## src/rtl/lcd_pkg.sv

```systemverilog
// Shared definitions for the LCD write path: word width, arbiter state
// encoding and default timing constants.
package lcd_pkg;

  localparam int LCD_DATA_W         = 18;
  localparam int LCD_GAP_CYCLES     = 2;
  localparam int LCD_TIMEOUT_CYCLES = 1024;

  typedef enum logic [2:0] {
    IDLE    = 3'd0,
    ISSUE   = 3'd1,
    WAIT_HI = 3'd2,
    WAIT_LO = 3'd3,
    GAP     = 3'd4
  } lcd_arb_state_t;

  // Counter width that never collapses to zero bits for tiny ranges.
  function automatic int lcd_cnt_w(input int n);
    return (n > 2) ? $clog2(n) : 1;
  endfunction

endpackage

```

## src/rtl/lcd_write_arbiter_if.sv

```systemverilog
// Requester-side and driver-side signals of the LCD write arbiter.
// The slave modport is the arbiter's view, master is the surrounding system.
interface lcd_write_arbiter_if
  import lcd_pkg::*;
#(
  parameter int NUM_REQ = 4,
  parameter int DATA_W  = LCD_DATA_W
);

  logic [NUM_REQ-1:0]        req;
  logic [NUM_REQ*DATA_W-1:0] req_data;
  logic [NUM_REQ-1:0]        req_line;
  logic [NUM_REQ-1:0]        req_set_line;
  logic [NUM_REQ-1:0]        gnt;
  logic [NUM_REQ-1:0]        done;
  logic                      err;
  logic                      busy;
  logic                      lcd_write;
  logic [DATA_W-1:0]         lcd_data;
  logic                      lcd_line;
  logic                      lcd_set_line;
  logic                      lcd_en;

  modport slave (
    input  req, req_data, req_line, req_set_line, lcd_en,
    output gnt, done, err, busy, lcd_write, lcd_data, lcd_line, lcd_set_line
  );

  modport master (
    output req, req_data, req_line, req_set_line, lcd_en,
    input  gnt, done, err, busy, lcd_write, lcd_data, lcd_line, lcd_set_line
  );

endinterface

```

## src/rtl/lcd_write_arbiter_rr_pick.sv

```systemverilog
// Combinational round-robin finder: first set request bit at or above ptr,
// wrapping modulo NUM_REQ.
module rr_pick #(
  parameter int NUM_REQ = 4,
  parameter int PW      = $clog2(NUM_REQ)
) (
  input  logic [NUM_REQ-1:0] req,
  input  logic [PW-1:0]      ptr,
  output logic               any,
  output logic [PW-1:0]      idx
);

  int k;

  always_comb begin
    any = 1'b0;
    idx = '0;
    k   = 0;
    for (int i = 0; i < NUM_REQ; i++) begin
      k = int'(ptr) + i;
      if (k >= NUM_REQ) k = k - NUM_REQ;
      if (!any && req[k]) begin
        any = 1'b1;
        idx = PW'(k);
      end
    end
  end

endmodule

```

## src/rtl/lcd_write_arbiter.sv

```systemverilog
// Round-robin arbiter and write sequencer sharing the LCD_Driver write port:
// latch winner, pulse lcdWrite, follow enableOut high/low with timeout, then gap.
module lcd_write_arbiter
  import lcd_pkg::*;
#(
  parameter int NUM_REQ        = 4,
  parameter int DATA_W         = LCD_DATA_W,
  parameter int GAP_CYCLES     = LCD_GAP_CYCLES,
  parameter int TIMEOUT_CYCLES = LCD_TIMEOUT_CYCLES
) (
  input logic                clk,
  input logic                rst,
  lcd_write_arbiter_if.slave bus
);

  localparam int PW = $clog2(NUM_REQ);
  localparam int TW = lcd_cnt_w(TIMEOUT_CYCLES);

  lcd_arb_state_t state, state_nxt;

  logic [PW-1:0]     rr_ptr;
  logic [PW-1:0]     owner;
  logic [TW-1:0]     timer;
  logic [3:0]        gap_cnt;
  logic              err_flag;
  logic [DATA_W-1:0] data_q;
  logic              line_q;
  logic              set_line_q;

  logic              pick_any;
  logic [PW-1:0]     pick_idx;
  logic [PW-1:0]     ptr_nxt;
  logic [DATA_W-1:0] pick_data;
  logic              timer_last;
  logic              gap_last;
  logic [NUM_REQ-1:0] owner_oh;

  logic [NUM_REQ-1:0] gnt_c;
  logic [NUM_REQ-1:0] done_c;
  logic               err_c;
  logic               busy_c;
  logic               write_c;

  rr_pick #(
    .NUM_REQ (NUM_REQ),
    .PW      (PW)
  ) u_pick (
    .req (bus.req),
    .ptr (rr_ptr),
    .any (pick_any),
    .idx (pick_idx)
  );

  assign pick_data  = bus.req_data[int'(pick_idx)*DATA_W +: DATA_W];
  assign ptr_nxt    = (int'(pick_idx) == NUM_REQ - 1) ? '0 : pick_idx + 1'b1;
  assign timer_last = (timer == TW'(TIMEOUT_CYCLES - 1));
  assign gap_last   = (gap_cnt == 4'(GAP_CYCLES - 1));

  always_ff @(posedge clk) begin
    if (rst) state <= IDLE;
    else     state <= state_nxt;
  end

  // The enableOut rising edge takes priority over a coincident timeout.
  always_comb begin
    state_nxt = state;
    case (state)
      IDLE:    if (pick_any) state_nxt = ISSUE;
      ISSUE:   state_nxt = WAIT_HI;
      WAIT_HI: begin
        if (bus.lcd_en)      state_nxt = WAIT_LO;
        else if (timer_last) state_nxt = GAP;
      end
      WAIT_LO: begin
        if (!bus.lcd_en)     state_nxt = GAP;
        else if (timer_last) state_nxt = GAP;
      end
      GAP:     if (gap_last) state_nxt = IDLE;
      default: state_nxt = IDLE;
    endcase
  end

  // Transfer bookkeeping; the latched word is cleared by reset so the driver
  // never sees stale data from an abandoned transfer.
  always_ff @(posedge clk) begin
    if (rst) begin
      rr_ptr     <= '0;
      owner      <= '0;
      timer      <= '0;
      gap_cnt    <= '0;
      err_flag   <= 1'b0;
      data_q     <= '0;
      line_q     <= 1'b0;
      set_line_q <= 1'b0;
    end else begin
      case (state)
        IDLE: begin
          if (pick_any) begin
            data_q     <= pick_data;
            line_q     <= bus.req_line[pick_idx];
            set_line_q <= bus.req_set_line[pick_idx];
            owner      <= pick_idx;
            rr_ptr     <= ptr_nxt;
          end
        end
        ISSUE: timer <= '0;
        WAIT_HI: begin
          if (bus.lcd_en)      timer    <= '0;
          else if (timer_last) err_flag <= 1'b1;
          else                 timer    <= timer + 1'b1;
        end
        WAIT_LO: begin
          if (!bus.lcd_en)     timer    <= '0;
          else if (timer_last) err_flag <= 1'b1;
          else                 timer    <= timer + 1'b1;
        end
        GAP: begin
          if (gap_last) begin
            gap_cnt  <= '0;
            err_flag <= 1'b0;
          end else begin
            gap_cnt  <= gap_cnt + 1'b1;
          end
        end
        default: ;
      endcase
    end
  end

  always_comb begin
    owner_oh        = '0;
    owner_oh[owner] = 1'b1;
    gnt_c           = '0;
    done_c          = '0;
    err_c           = 1'b0;
    write_c         = 1'b0;
    busy_c          = (state != IDLE);
    if (state == ISSUE) begin
      gnt_c   = owner_oh;
      write_c = 1'b1;
    end
    if (state == GAP && gap_last) begin
      done_c = owner_oh;
      err_c  = err_flag;
    end
  end

  assign bus.gnt          = gnt_c;
  assign bus.done         = done_c;
  assign bus.err          = err_c;
  assign bus.busy         = busy_c;
  assign bus.lcd_write    = write_c;
  assign bus.lcd_data     = data_q;
  assign bus.lcd_line     = line_q;
  assign bus.lcd_set_line = set_line_q;

endmodule

```

## src/flat_wrapper.sv

```systemverilog
// flat-port wrapper written by rule: the top's interface ports become plain ports
module lcd_write_arbiter_flat import lcd_pkg::*;
#(
  parameter int NUM_REQ        = 4,
  parameter int DATA_W         = LCD_DATA_W,
  parameter int GAP_CYCLES     = LCD_GAP_CYCLES,
  parameter int TIMEOUT_CYCLES = LCD_TIMEOUT_CYCLES
)
  (clk, rst, bus_req, bus_req_data, bus_req_line, bus_req_set_line, bus_lcd_en, bus_gnt, bus_done, bus_err, bus_busy, bus_lcd_write, bus_lcd_data, bus_lcd_line, bus_lcd_set_line);
  lcd_write_arbiter_if #(.NUM_REQ(NUM_REQ), .DATA_W(DATA_W)) bus_i ();
  input logic clk;
  input logic rst;
  input wire logic [$bits(bus_i.req)-1:0] bus_req;
  input wire logic [$bits(bus_i.req_data)-1:0] bus_req_data;
  input wire logic [$bits(bus_i.req_line)-1:0] bus_req_line;
  input wire logic [$bits(bus_i.req_set_line)-1:0] bus_req_set_line;
  input wire logic [$bits(bus_i.lcd_en)-1:0] bus_lcd_en;
  output wire logic [$bits(bus_i.gnt)-1:0] bus_gnt;
  output wire logic [$bits(bus_i.done)-1:0] bus_done;
  output wire logic [$bits(bus_i.err)-1:0] bus_err;
  output wire logic [$bits(bus_i.busy)-1:0] bus_busy;
  output wire logic [$bits(bus_i.lcd_write)-1:0] bus_lcd_write;
  output wire logic [$bits(bus_i.lcd_data)-1:0] bus_lcd_data;
  output wire logic [$bits(bus_i.lcd_line)-1:0] bus_lcd_line;
  output wire logic [$bits(bus_i.lcd_set_line)-1:0] bus_lcd_set_line;
  assign bus_i.req = bus_req;
  assign bus_i.req_data = bus_req_data;
  assign bus_i.req_line = bus_req_line;
  assign bus_i.req_set_line = bus_req_set_line;
  assign bus_i.lcd_en = bus_lcd_en;
  assign bus_gnt = bus_i.gnt;
  assign bus_done = bus_i.done;
  assign bus_err = bus_i.err;
  assign bus_busy = bus_i.busy;
  assign bus_lcd_write = bus_i.lcd_write;
  assign bus_lcd_data = bus_i.lcd_data;
  assign bus_lcd_line = bus_i.lcd_line;
  assign bus_lcd_set_line = bus_i.lcd_set_line;
  lcd_write_arbiter #(.NUM_REQ(NUM_REQ), .DATA_W(DATA_W), .GAP_CYCLES(GAP_CYCLES), .TIMEOUT_CYCLES(TIMEOUT_CYCLES)) u_core (.clk(clk), .rst(rst), .bus(bus_i));
endmodule
```

## config.mk

```make
export PLATFORM = asap7
export DESIGN_NAME = lcd_write_arbiter_flat
export DESIGN_NICKNAME = d
export VERILOG_FILES = /design/src/rtl/lcd_pkg.sv /design/src/rtl/lcd_write_arbiter_if.sv /design/src/rtl/lcd_write_arbiter_rr_pick.sv /design/src/rtl/lcd_write_arbiter.sv /design/src/flat_wrapper.sv
export SDC_FILE = /design/constraint.sdc
export NUM_CORES = 1
export LEC_CHECK = 0
export BUFFER_PORTS_ARGS = -buffer_cell BUFx2_ASAP7_75t_R
export CAP_MARGIN = 30
export CORE_MARGIN = 3
export CORE_UTILIZATION = 53
export CORNER = TC
export CTS_BUF_LIST = BUFx4_ASAP7_75t_R BUFx8_ASAP7_75t_R
export DETAILED_ROUTE_END_ITERATION = 12
export PLACE_DENSITY = 0.84
export SYNTH_ARGS = -nofsm -noshare
export SYNTH_HDL_FRONTEND = slang
export SYNTH_HIERARCHICAL = 1
export SYNTH_MINIMUM_KEEP_SIZE = 0
export SYNTH_SLANG_ARGS = --single-unit
export TNS_END_PERCENT = 20
```

## constraint.sdc

```tcl
# times in ps, capacitances in fF
create_clock -name clk -period 330 [get_ports clk]
set_input_delay 16.5 -clock clk [delete_from_list [all_inputs] [get_ports clk]]
set_output_delay 16.5 -clock clk [all_outputs]
set_load 1 [all_outputs]
```

==> flow_summary_export.csv, run 1 <==
group,metric,value,unit
power_and_ir_drop,p_sw,0.000307,W
clocking,clk_pin_slew_worst_paths,23,ps
finish,layout.nets,562,
synthesis,ys_seq_area_share,29.6,%
synthesis,synthCells,364,
synthesis,yosysWarningCount,34,
synthesis,ys_top_cells_by_area,"DFFHQNx1 (30%), AND2x2 (9.9%), OA211x2 (7.9%)",
power_and_ir_drop,pwr-share-clk,10.1,%
clocking,clk_latency,55,ps
finish,drive_gt1_share,49.8,%
floorplan,fp.dieArea,220,µm²
synthesis,synth_seq_cells,42,
timing,slew_viol_final,0,
place,io_buffers,117,
detailed_routing,wirelength,1.12,mm
finish,layout_common_cells,"BUFx2 (119), INVx1 (57), AND2x2 (47)",
clocking,cts_root_buf,"BUFx4",
timing,setup_violations,0,
synthesis,synthArstFlopShare,0,%
place,dp_hpwl,960,µm
clocking,cts_tree,"built",
finish,antennaDiodeCount,0,
synthesis,synthesis.nets,451,
floorplan,coreArea,73.7,µm²
synthesis,netlist.area_leader.share,29.6,%
timing,clock_skew,3.05,ps
run_status,status,"complete, no violations",
synthesis,yosys.cell_types.count,31,
critical_path,r2r_cells,10,
grt,grt_pass1_wl,1.68,mm
timing,fin_setup_tns,0,ps
min_path,whs_path_depth,3,
floorplan,die_h,14.8,µm
critical_path,cp_data_arrival_time,358,ps
detailed_routing,drtIter0Drc,62,
min_path,hold_start,"bus_lcd_en",
floorplan,start_util,56.2,%
critical_path,r2r_start,"u_core/rr_ptr[1]",
clocking,clock-sinks,42,
critical_path,start_kind,"flip-flop",
synthesis,ys.flop_type,"DFFHQNx1",
detailed_routing,wire_per_inst,2.10,µm
place,gp_congestion,0.526,
timing,final.min_clock_period,305,ps
critical_path,required,383,ps
critical_path,critical_path.startpoint,"u_core/rr_ptr[1]",
grt,grt_pass1_vias,3379,
power_and_ir_drop,peakVddDrop,4.94,mV
floorplan,fp.dieW,14.8,µm
timing,rsz0062_at_grt,"no",
finish,syn_to_final_growth,24.6,%
detailed_routing,postRouteAntennaNets,0,
clocking,cts_buffer_depth,2,
timing,hold_viol,0,
synthesis,yosysTopAreaCell,"DFFHQNx1",
detailed_routing,routed-via-count,3517,
min_path,hold_class,"input pin to flip-flop",
detailed_routing,vias_per_cell,6.56,
min_path,hold_path_end,"u_core/state[0]",
critical_path,r2r_setup_slack,25,ps
synthesis,syn_area,41.4,µm²
critical_path,critPathCaptureType,"flip-flop",
critical_path,critPathMaxFanout,16,
clocking,cts_inserted_buffers,5,
power_and_ir_drop,p_seq_share,30.8,%
grt,grt.total_usage,5.89,%
timing,timing.final.crit_share,92.5,%
timing,worstMarginPinSlew,90.7,ps
critical_path,rr_endpoint,"u_core/bus.lcd_data[11]",
synthesis,avgSynthCellArea,0.114,µm²
power_and_ir_drop,powerDensity,15800,nW/µm²
clocking,htreeDepth,2,
timing,max_freq,3280,MHz
grt,grt_overflow_total,0,
finish,final_core_utilization,70.1,%
detailed_routing,drc,0,
power_and_ir_drop,switching_share,37.6,%
power_and_ir_drop,combPwrFrac,59.1,%
power_and_ir_drop,p_leak,45.4,nW
power_and_ir_drop,p_int,0.000511,W
floorplan,fp-row-count,31,
power_and_ir_drop,total_power,0.000818,W
timing,slew_headroom,71.7,%
critical_path,path_class,"flip-flop to flip-flop",
grt,grt_max_degree,35,
flow_run,maxCapViolCount,0,
finish,nFillCells,404,
detailed_routing,drt_pass1_iterations,4,
floorplan,ios,118,
finish,final_common_cell,"BUFx2",
==> layout make-up <==
type | instances | area, µm² | share of cell area (%)
Multi-Input combinational cell | 239 | 24.6 | 47.6
Sequential cell | 42 | 12.2 | 23.7
Timing Repair Buffer | 128 | 9.70 | 18.8
Inverter | 59 | 2.61 | 5.06
Tap cell | 62 | 1.81 | 3.50
Clock buffer | 6 | 0.685 | 1.33
==> state kept, by name (all words and copies together), names as in the netlist <==
name and cells:
u_core/bus.lcd_set_line 1, u_core/timer 10, u_core/owner 2, u_core/gap_cnt 4
u_core/bus.lcd_line 1, u_core/rr_ptr 2, u_core/bus.lcd_data 18, u_core/state 3
u_core/err_flag 1
==> power groups by stage <==
stage | logic (W) | clock network [W] | registers (W)
after floorplan | 0.000397 | 0 | 0.000255
after global placement | 0.000481 | 0 | 0.000258
after CTS | 0.000488 | 0.0000829 | 0.000252
after detailed placement | 0.000487 | 0 | 0.000259
after global routing | 0.000511 | 0.0000876 | 0.000255
final | 0.000484 | 0.0000823 | 0.000252
==> through the flow <==
step                setup WS, ps  cell area, µm²  hold slack [ps]  instances
floorplan                   25.9            41.4             35.5        364
global placement            36.8            50.8             39.5        528
detailed placement          27.8            50.8             40.2        528
CTS                         28.2            51.6             6.89        536
global route                14.0            51.6             7.06        536
finish                      24.9            51.6             8.40        536
==> critical path: stages, from the launching register on <==
cell	delay [ps]
DFFHQNx1	51
INVx1	19
INVx1	17
AO221x1	35
AOI22x1	20
INVx1	32
BUFx6f	34
AO21x1	25
AND3x1	17
AO221x1	29
AND2x2	20
==> cell usage after synthesis, drive strengths merged (2+ instances only) <==
cell type,number
AOI211,2
XOR2,3
OA211,28
INV,59
AND2,47
OA31,2
AND4,3
NAND2,25
NOR2,6
OA21,9
AO221,14
OR4,4
OR3,9
XNOR2,5
AOI21,3
DFFHQN,42
AO21,30
AND3,30
BUF,24
OAI21,10
NOR3,2
OR2,2
AOI22,2
==> metal layers <==
layer	routed length, µm	GRT usage (%)
M5	129	4.45
M3	471	10.2
M6	0	0
M7	0	0
M4	219	6.04
M2	303	8.83
==> repair_timing <==
item                                    CTS  global route
gates resized for setup                   0             0
setup buffers                             0             0
endpoints found under the setup margin    0             0
endpoints found under the hold margin     4             0
hold buffers                              2             0
==> cells by family (layout without fill, tap and decap cells) <==
kind of cell / Yosys count / in the layout / share of synthesized area (%)
xor+xnor: 8 / 8 / 3.10
buf+inv: 83 / 193 / 11.1
compound gates: 101 / 101 / 27.9
fa+ha+maj: 1 / 1 / 0.317
simple gates: 129 / 129 / 28.0
flops: 42 / 42 / 29.6
==> worst max-delay path by stage <==
stage,to,cells after the start,slack [ps]
5_1_grt,bus_done[2],5,14
3_3_place_gp,u_core/bus.lcd_data[10],10,37
3_5_place_dp,u_core/bus.lcd_data[11],10,28
4_1_cts,bus_done[1],5,28
6_report,u_core/bus.lcd_data[11],10,25
2_1_floorplan,u_core/bus.lcd_line,10,26
No activity file was read; power rests on OpenSTA's default activity.
==> inputs of run 2 (changes only) <==
--- a/config.mk
+++ b/config.mk
@@ -5,10 +5,10 @@
 export SDC_FILE = /design/constraint.sdc
 export NUM_CORES = 1
 export LEC_CHECK = 0
+export ABC_AREA = 1
 export BUFFER_PORTS_ARGS = -buffer_cell BUFx2_ASAP7_75t_R
-export CAP_MARGIN = 30
 export CORE_MARGIN = 3
-export CORE_UTILIZATION = 53
+export CORE_UTILIZATION = 54
 export CORNER = TC
 export CTS_BUF_LIST = BUFx4_ASAP7_75t_R BUFx8_ASAP7_75t_R
 export DETAILED_ROUTE_END_ITERATION = 12
==> flow_summary_export.csv, run 2 <==
group,metric,value,unit
synthesis,synth_comb_area_leader,"compound AO/OA/AOI/OAI gates",
critical_path,rr_endpoint,"u_core/bus.lcd_line",
timing,rsz0062_at_grt,"yes",
detailed_routing,postRouteAntennaNets,0,
timing,fin_setup_tns,-389,ps
synthesis,netlist.area_leader.share,25.2,%
clocking,cts_inserted_buffers,5,
floorplan,ios,118,
grt,grt_max_degree,22,
synthesis,synth_fa_ha_area_share,0,%
run_status,violations,"setup timing",
grt,grt_overflow_total,0,
timing,slew_headroom,67.8,%
finish,final_common_cell,"BUFx2",
min_path,hold_class,"input pin to flip-flop",
timing,hold_viol,0,
critical_path,critPathMaxFanout,18,
timing,clock_skew,3.45,ps
detailed_routing,drt_pass1_iterations,4,
finish,stdcell_count,668,
floorplan,die_h,15.5,µm
detailed_routing,routed-via-count,4231,
place,io_buffers,117,
timing,slew_viol_final,0,
critical_path,r2r_setup_slack,-21,ps
clocking,cts_buffer_depth,2,
finish,layout_common_cells,"BUFx2 (157), OA21x2 (59), INVx1 (56)",
grt,grt_pass1_wl,2.08,mm
min_path,hold_start,"bus_req_data[11]",
critical_path,cp_data_arrival_time,397,ps
critical_path,path_class,"flip-flop to flip-flop",
detailed_routing,wl_m3,592,µm
place,placed_cell_area,60.5,µm²
finish,design_area,64.5,µm²
floorplan,start_util,56.0,%
grt,grt.total_usage,6.57,%
timing,setup_violations,24,
power_and_ir_drop,total_power,0.00143,W
synthesis,synthArstFlopShare,0,%
floorplan,coreArea,86.8,µm²
floorplan,fp-row-count,34,
finish,layout.nets,686,
place,dp.cells,618,
finish,syn_to_final_growth,32.6,%
detailed_routing,wire_per_inst,2.02,µm
finish,drive_gt1_share,51.8,%
floorplan,fp.dieW,15.5,µm
timing,timing.final.crit_share,106,%
synthesis,yosysTopAreaCell,"DFFHQNx1",
timing,hold_slack,1.04,ps
place,gp_congestion,0.554,
min_path,whs_path_depth,4,
synthesis,synthesis.nets,513,
power_and_ir_drop,peakVddDrop,8.49,mV
flow_run,maxCapViolCount,0,
clocking,cts_root_buf,"BUFx4",
detailed_routing,wl_m2,386,µm
finish,largest_register_ff_count,18,
power_and_ir_drop,p_leak,55.7,nW
synthesis,syn_area,48.6,µm²
synthesis,ys_top_cells_by_area,"DFFHQNx1 (25%), OA21x2 (12%), AOI21x1 (12%)",
clocking,htreeDepth,2,
synthesis,yosys.cell_count.top_type,"OA21x2",
synthesis,ys_seq_area_share,25.2,%
critical_path,required,376,ps
floorplan,fp.dieArea,240,µm²
detailed_routing,drc,0,
grt,grt_pass1_vias,4180,
clocking,clk_pin_slew_worst_paths,27,ps
synthesis,synthCells,426,
run_status,status,"complete, but fails checks",
critical_path,start_kind,"flip-flop",
clocking,cts_tree,"built",
clocking,clk_latency,58,ps
place,dp_hpwl,1.08,mm
synthesis,synth_compound_area_share,36.8,%
finish,antennaDiodeCount,0,
power_and_ir_drop,powerDensity,22200,nW/µm²
detailed_routing,drtIter0Drc,54,
critical_path,r2r_start,"u_core/rr_ptr[0]",
timing,max_freq,2850,MHz
detailed_routing,dr_wl_m4,338,µm
synthesis,synth_xor_area_share,1.35,%
timing,worst_slack,-20.8,ps
timing,final.min_clock_period,351,ps
critical_path,critical_path.startpoint,"u_core/rr_ptr[0]",
detailed_routing,wirelength,1.35,mm
synthesis,avgSynthCellArea,0.114,µm²
synthesis,yosys.cell_types.count,32,
synthesis,ys.flop_type,"DFFHQNx1",
critical_path,critPathCaptureType,"flip-flop",
synthesis,synth.cells.most_frequent,"OA21x2 (59), INVx1 (58), AOI21x1 (50), AO21x1 (45), DFFHQNx1 (42)",
timing,worstMarginPinSlew,103,ps
clocking,clock-sinks,42,
critical_path,r2r_cells,12,
detailed_routing,vias_per_cell,6.33,
synthesis,yosysWarningCount,34,
synthesis,synthSimpleGateAreaFrac,26.3,%
min_path,hold_path_end,"u_core/bus.lcd_data[11]",
synthesis,synth_seq_cells,42,
detailed_routing,top_layer,"M5",
run 2: what timing repair did:
action                     in CTS  in global routing
hold buffers                   38                  2
setup endpoints to repair      24                 24
cloned                          0                  1
gates resized for setup         1                  2
setup buffers                   1                  0
pin swaps                       1                  1
hold endpoints to repair       27                  2
run 2: per-stage QoR:
| stage | util, % | worst slack [ps] |
|---|---|---|
| 2_1_floorplan | - | -5.18 |
| 3_3_place_gp | 69.7 | -19.2 |
| 3_5_place_dp | 69.7 | -20.8 |
| 4_1_cts | 74.0 | -16.1 |
| 5_1_grt | 74.3 | -31.2 |
| 6_report | 74.3 | -20.8 |
run 2: kinds of logic after synthesis:
family / count (synthesis)
compound gates: 170
xor+xnor: 4
buf+inv: 87
flops: 42
simple gates: 123
run 2: layout make-up:
cell class	count	area, µm²
Clock buffer	5	0.510
Clock inverter	3	0.248
Fill cell	400	22.3
Inverter	63	2.92
Multi-Input combinational cell	297	31.4
Sequential cell	42	12.2
Tap cell	68	1.98
Timing Repair Buffer	190	15.1
run 2: report_power, final:
group           total, W  internal, W  switching, W
clock          0.0000873    0.0000318     0.0000555
sequential      0.000250     0.000220     0.0000295
combinational    0.00109     0.000558      0.000536
total            0.00143     0.000810      0.000621
run 2: layer usage:
metal  vias to the layer above  global-route usage, %
M7                           -                      0
M6                           0                      0
M5                           0                   1.05
M4                          41                   8.73
M3                         268                   12.1
M2                        2180                   10.7
M1                        1742                      -
run 2: worst max-delay path by stage:
stage | endpoint | slack [ps] | depth (start not counted)
3_5_place_dp | u_core/bus.lcd_data[1] | -21 | 12
2_1_floorplan | u_core/bus.lcd_data[0] | -5 | 14
5_1_grt | u_core/bus.lcd_data[7] | -31 | 12
4_1_cts | u_core/bus.lcd_data[1] | -16 | 12
6_report | u_core/bus.lcd_line | -21 | 12
3_3_place_gp | u_core/bus.lcd_data[7] | -19 | 12
run 2: worst max-delay path, stage by stage, from the launching register on:
cell	delay [ps]
DFFHQNx1	60
INVx2	17
BUFx3	23
XNOR2x2	37
OAI21x1	13
NAND2x2	17
OR3x1	33
AOI21x1	29
BUFx6f	33
OA21x2	26
OA21x2	23
NOR2x1	11
AOI21x1	12
==> inputs of run 3 (changes only) <==
--- a/config.mk
+++ b/config.mk
@@ -5,14 +5,14 @@
 export SDC_FILE = /design/constraint.sdc
 export NUM_CORES = 1
 export LEC_CHECK = 0
-export ABC_AREA = 1
+export ABC_AREA = 0
 export BUFFER_PORTS_ARGS = -buffer_cell BUFx2_ASAP7_75t_R
 export CORE_MARGIN = 3
-export CORE_UTILIZATION = 54
+export CORE_UTILIZATION = 50
 export CORNER = TC
 export CTS_BUF_LIST = BUFx4_ASAP7_75t_R BUFx8_ASAP7_75t_R
 export DETAILED_ROUTE_END_ITERATION = 12
-export PLACE_DENSITY = 0.84
+export PLACE_DENSITY = 0.8
 export SYNTH_ARGS = -nofsm -noshare
 export SYNTH_HDL_FRONTEND = slang
 export SYNTH_HIERARCHICAL = 1
==> flow_summary_export.csv, run 3 (synthesis results as in run 1) <==
group,metric,value,unit
finish,antennaDiodeCount,0,
clocking,cts_buffer_depth,2,
timing,hold_viol,0,
grt,grt_overflow_total,0,
floorplan,fp.dieArea,228,µm²
clocking,cts_root_buf,"BUFx4",
place,io_buffers,117,
min_path,hold_class,"input pin to flip-flop",
critical_path,crit_slowest_cell,"DFFHQNx1",
floorplan,die_h,15.1,µm
clocking,clock-sinks,42,
critical_path,start_kind,"flip-flop",
critical_path,r2r_cells,10,
clocking,cts_tree,"built",
timing,max_freq,3270,MHz
detailed_routing,wirelength,1.14,mm
clocking,cts_inserted_buffers,5,
place,placed_cell_area,50.8,µm²
detailed_routing,wire_per_inst,2.11,µm
timing,slew_viol_final,0,
power_and_ir_drop,peakVddDrop,3.97,mV
critical_path,critPathCaptureType,"output pin",
place,dp_hpwl,972,µm
flow_run,maxCapViolCount,0,
detailed_routing,vias_per_cell,6.43,
floorplan,coreArea,78.4,µm²
critical_path,required,314,ps
timing,clock_skew,3.77,ps
critical_path,r2r_start,"u_core/rr_ptr[1]",
grt,grt_pass1_wl,1.75,mm
finish,syn_to_final_growth,25.1,%
finish,largest_register_ff_count,18,
clocking,clk_latency,57,ps
place,gp_congestion,0.519,
power_and_ir_drop,powerDensity,15900,nW/µm²
critical_path,cp_data_arrival_time,289,ps
min_path,hold_start,"bus_lcd_en",
finish,design_area,51.8,µm²
timing,final.min_clock_period,306,ps
floorplan,ios,118,
critical_path,slowest_delay,78,ps
power_and_ir_drop,p_leak,45.5,nW
critical_path,worstPathCellList,"NAND2x1 > NOR2x1 > AND2x2 > AND3x1 > BUFx2",
finish,drive_gt1_share,50.1,%
detailed_routing,drc,0,
floorplan,fp.dieW,15.1,µm
run_status,status,"complete, no violations",
clocking,clk_pin_slew_worst_paths,25,ps
detailed_routing,routed-via-count,3480,
grt,grt_max_degree,47,
finish,layout_common_cells,"BUFx2 (119), INVx1 (57), AND2x2 (47)",
min_path,whs_path_depth,3,
timing,timing.final.crit_share,92.7,%
floorplan,fp-row-count,32,
floorplan,start_util,52.8,%
clocking,cts_setup_buffers,0,
detailed_routing,drtIter0Drc,89,
detailed_routing,drt_pass1_iterations,4,
critical_path,path_class,"flip-flop to output pin",
grt,grt_pass1_vias,3446,
grt,grt.total_usage,6.01,%
finish,layout.nets,563,
timing,worstMarginPinSlew,93.5,ps
clocking,htreeDepth,2,
timing,setup_violations,0,
timing,fin_setup_tns,0,ps
detailed_routing,postRouteAntennaNets,0,
timing,slew_headroom,70.8,%
finish,final_common_cell,"BUFx2",
critical_path,r2r_setup_slack,25,ps
critical_path,rr_endpoint,"u_core/bus.lcd_data[3]",
timing,rsz0062_at_grt,"no",
critical_path,critPathMaxFanout,7,
min_path,hold_path_end,"u_core/state[0]",
run 3: cell type report:
class                           count  area, µm²
Clock buffer                        6      0.685
Clock inverter                      2      0.146
Fill cell                         490       26.6
Inverter                           59       2.61
Multi-Input combinational cell    239       24.6
Sequential cell                    42       12.2
Tap cell                           64       1.87
Timing Repair Buffer              129       9.67
run 3: report_power, final:
group	switching (W)	internal, W
registers	0.0000225	0.000228
logic	0.000240	0.000244
clock network	0.0000509	0.0000401
total	0.000313	0.000513
run 3: how the worst max path moves through the flow:
stage                startpoint                      end  slack, ps  cells after the start
4_1_cts         u_core/state[0]              bus_done[1]         24                      5
3_3_place_gp   u_core/rr_ptr[0]  u_core/bus.lcd_data[10]         33                     10
5_1_grt         u_core/state[0]              bus_done[0]         11                      5
3_5_place_dp   u_core/rr_ptr[0]  u_core/bus.lcd_data[10]         26                     10
2_1_floorplan  u_core/rr_ptr[1]      u_core/bus.lcd_line         26                     10
6_report        u_core/state[0]              bus_done[1]         24                      5
run 3: per-stage QoR:
| stage | setup slack [ps] | cells | hold WS, ps | utilization, % | power, W |
|---|---|---|---|---|---|
| 6_report | 24.2 | 541 | 4.20 | 66.1 | 0.000826 |
| 2_1_floorplan | 25.9 | 364 | 35.5 | - | 0.000652 |
| 3_5_place_dp | 26.4 | 531 | 40.2 | 64.8 | 0.000747 |
| 4_1_cts | 23.7 | 541 | 4.11 | 66.1 | 0.000833 |
| 5_1_grt | 10.8 | 541 | 3.44 | 66.1 | 0.000865 |
| 3_3_place_gp | 32.7 | 531 | 40.4 | 64.8 | 0.000742 |
run 3: what timing repair did:
item                      CTS  global route
gates resized for setup     0             0
hold buffers                2             0
hold endpoints to repair    4             0
run 3: routing by layer:
metal	vias to the layer above	track usage [%]	wire length (µm)	share of wire (%)
M5	0	4.38	134	12
M2	1724	9.12	306	27
M3	228	10.5	470	41
M6	0	0	0	0
M1	1456	-	-	-
M7	-	0	0	0
M4	72	6.03	232	20
run 3: worst max-delay path, delay by kind of cell, from the launching register on:
family,cells,cell delay [ps]
and+or+nand+nor,4,133
DFF,1,78
buffers and inverters,1,19
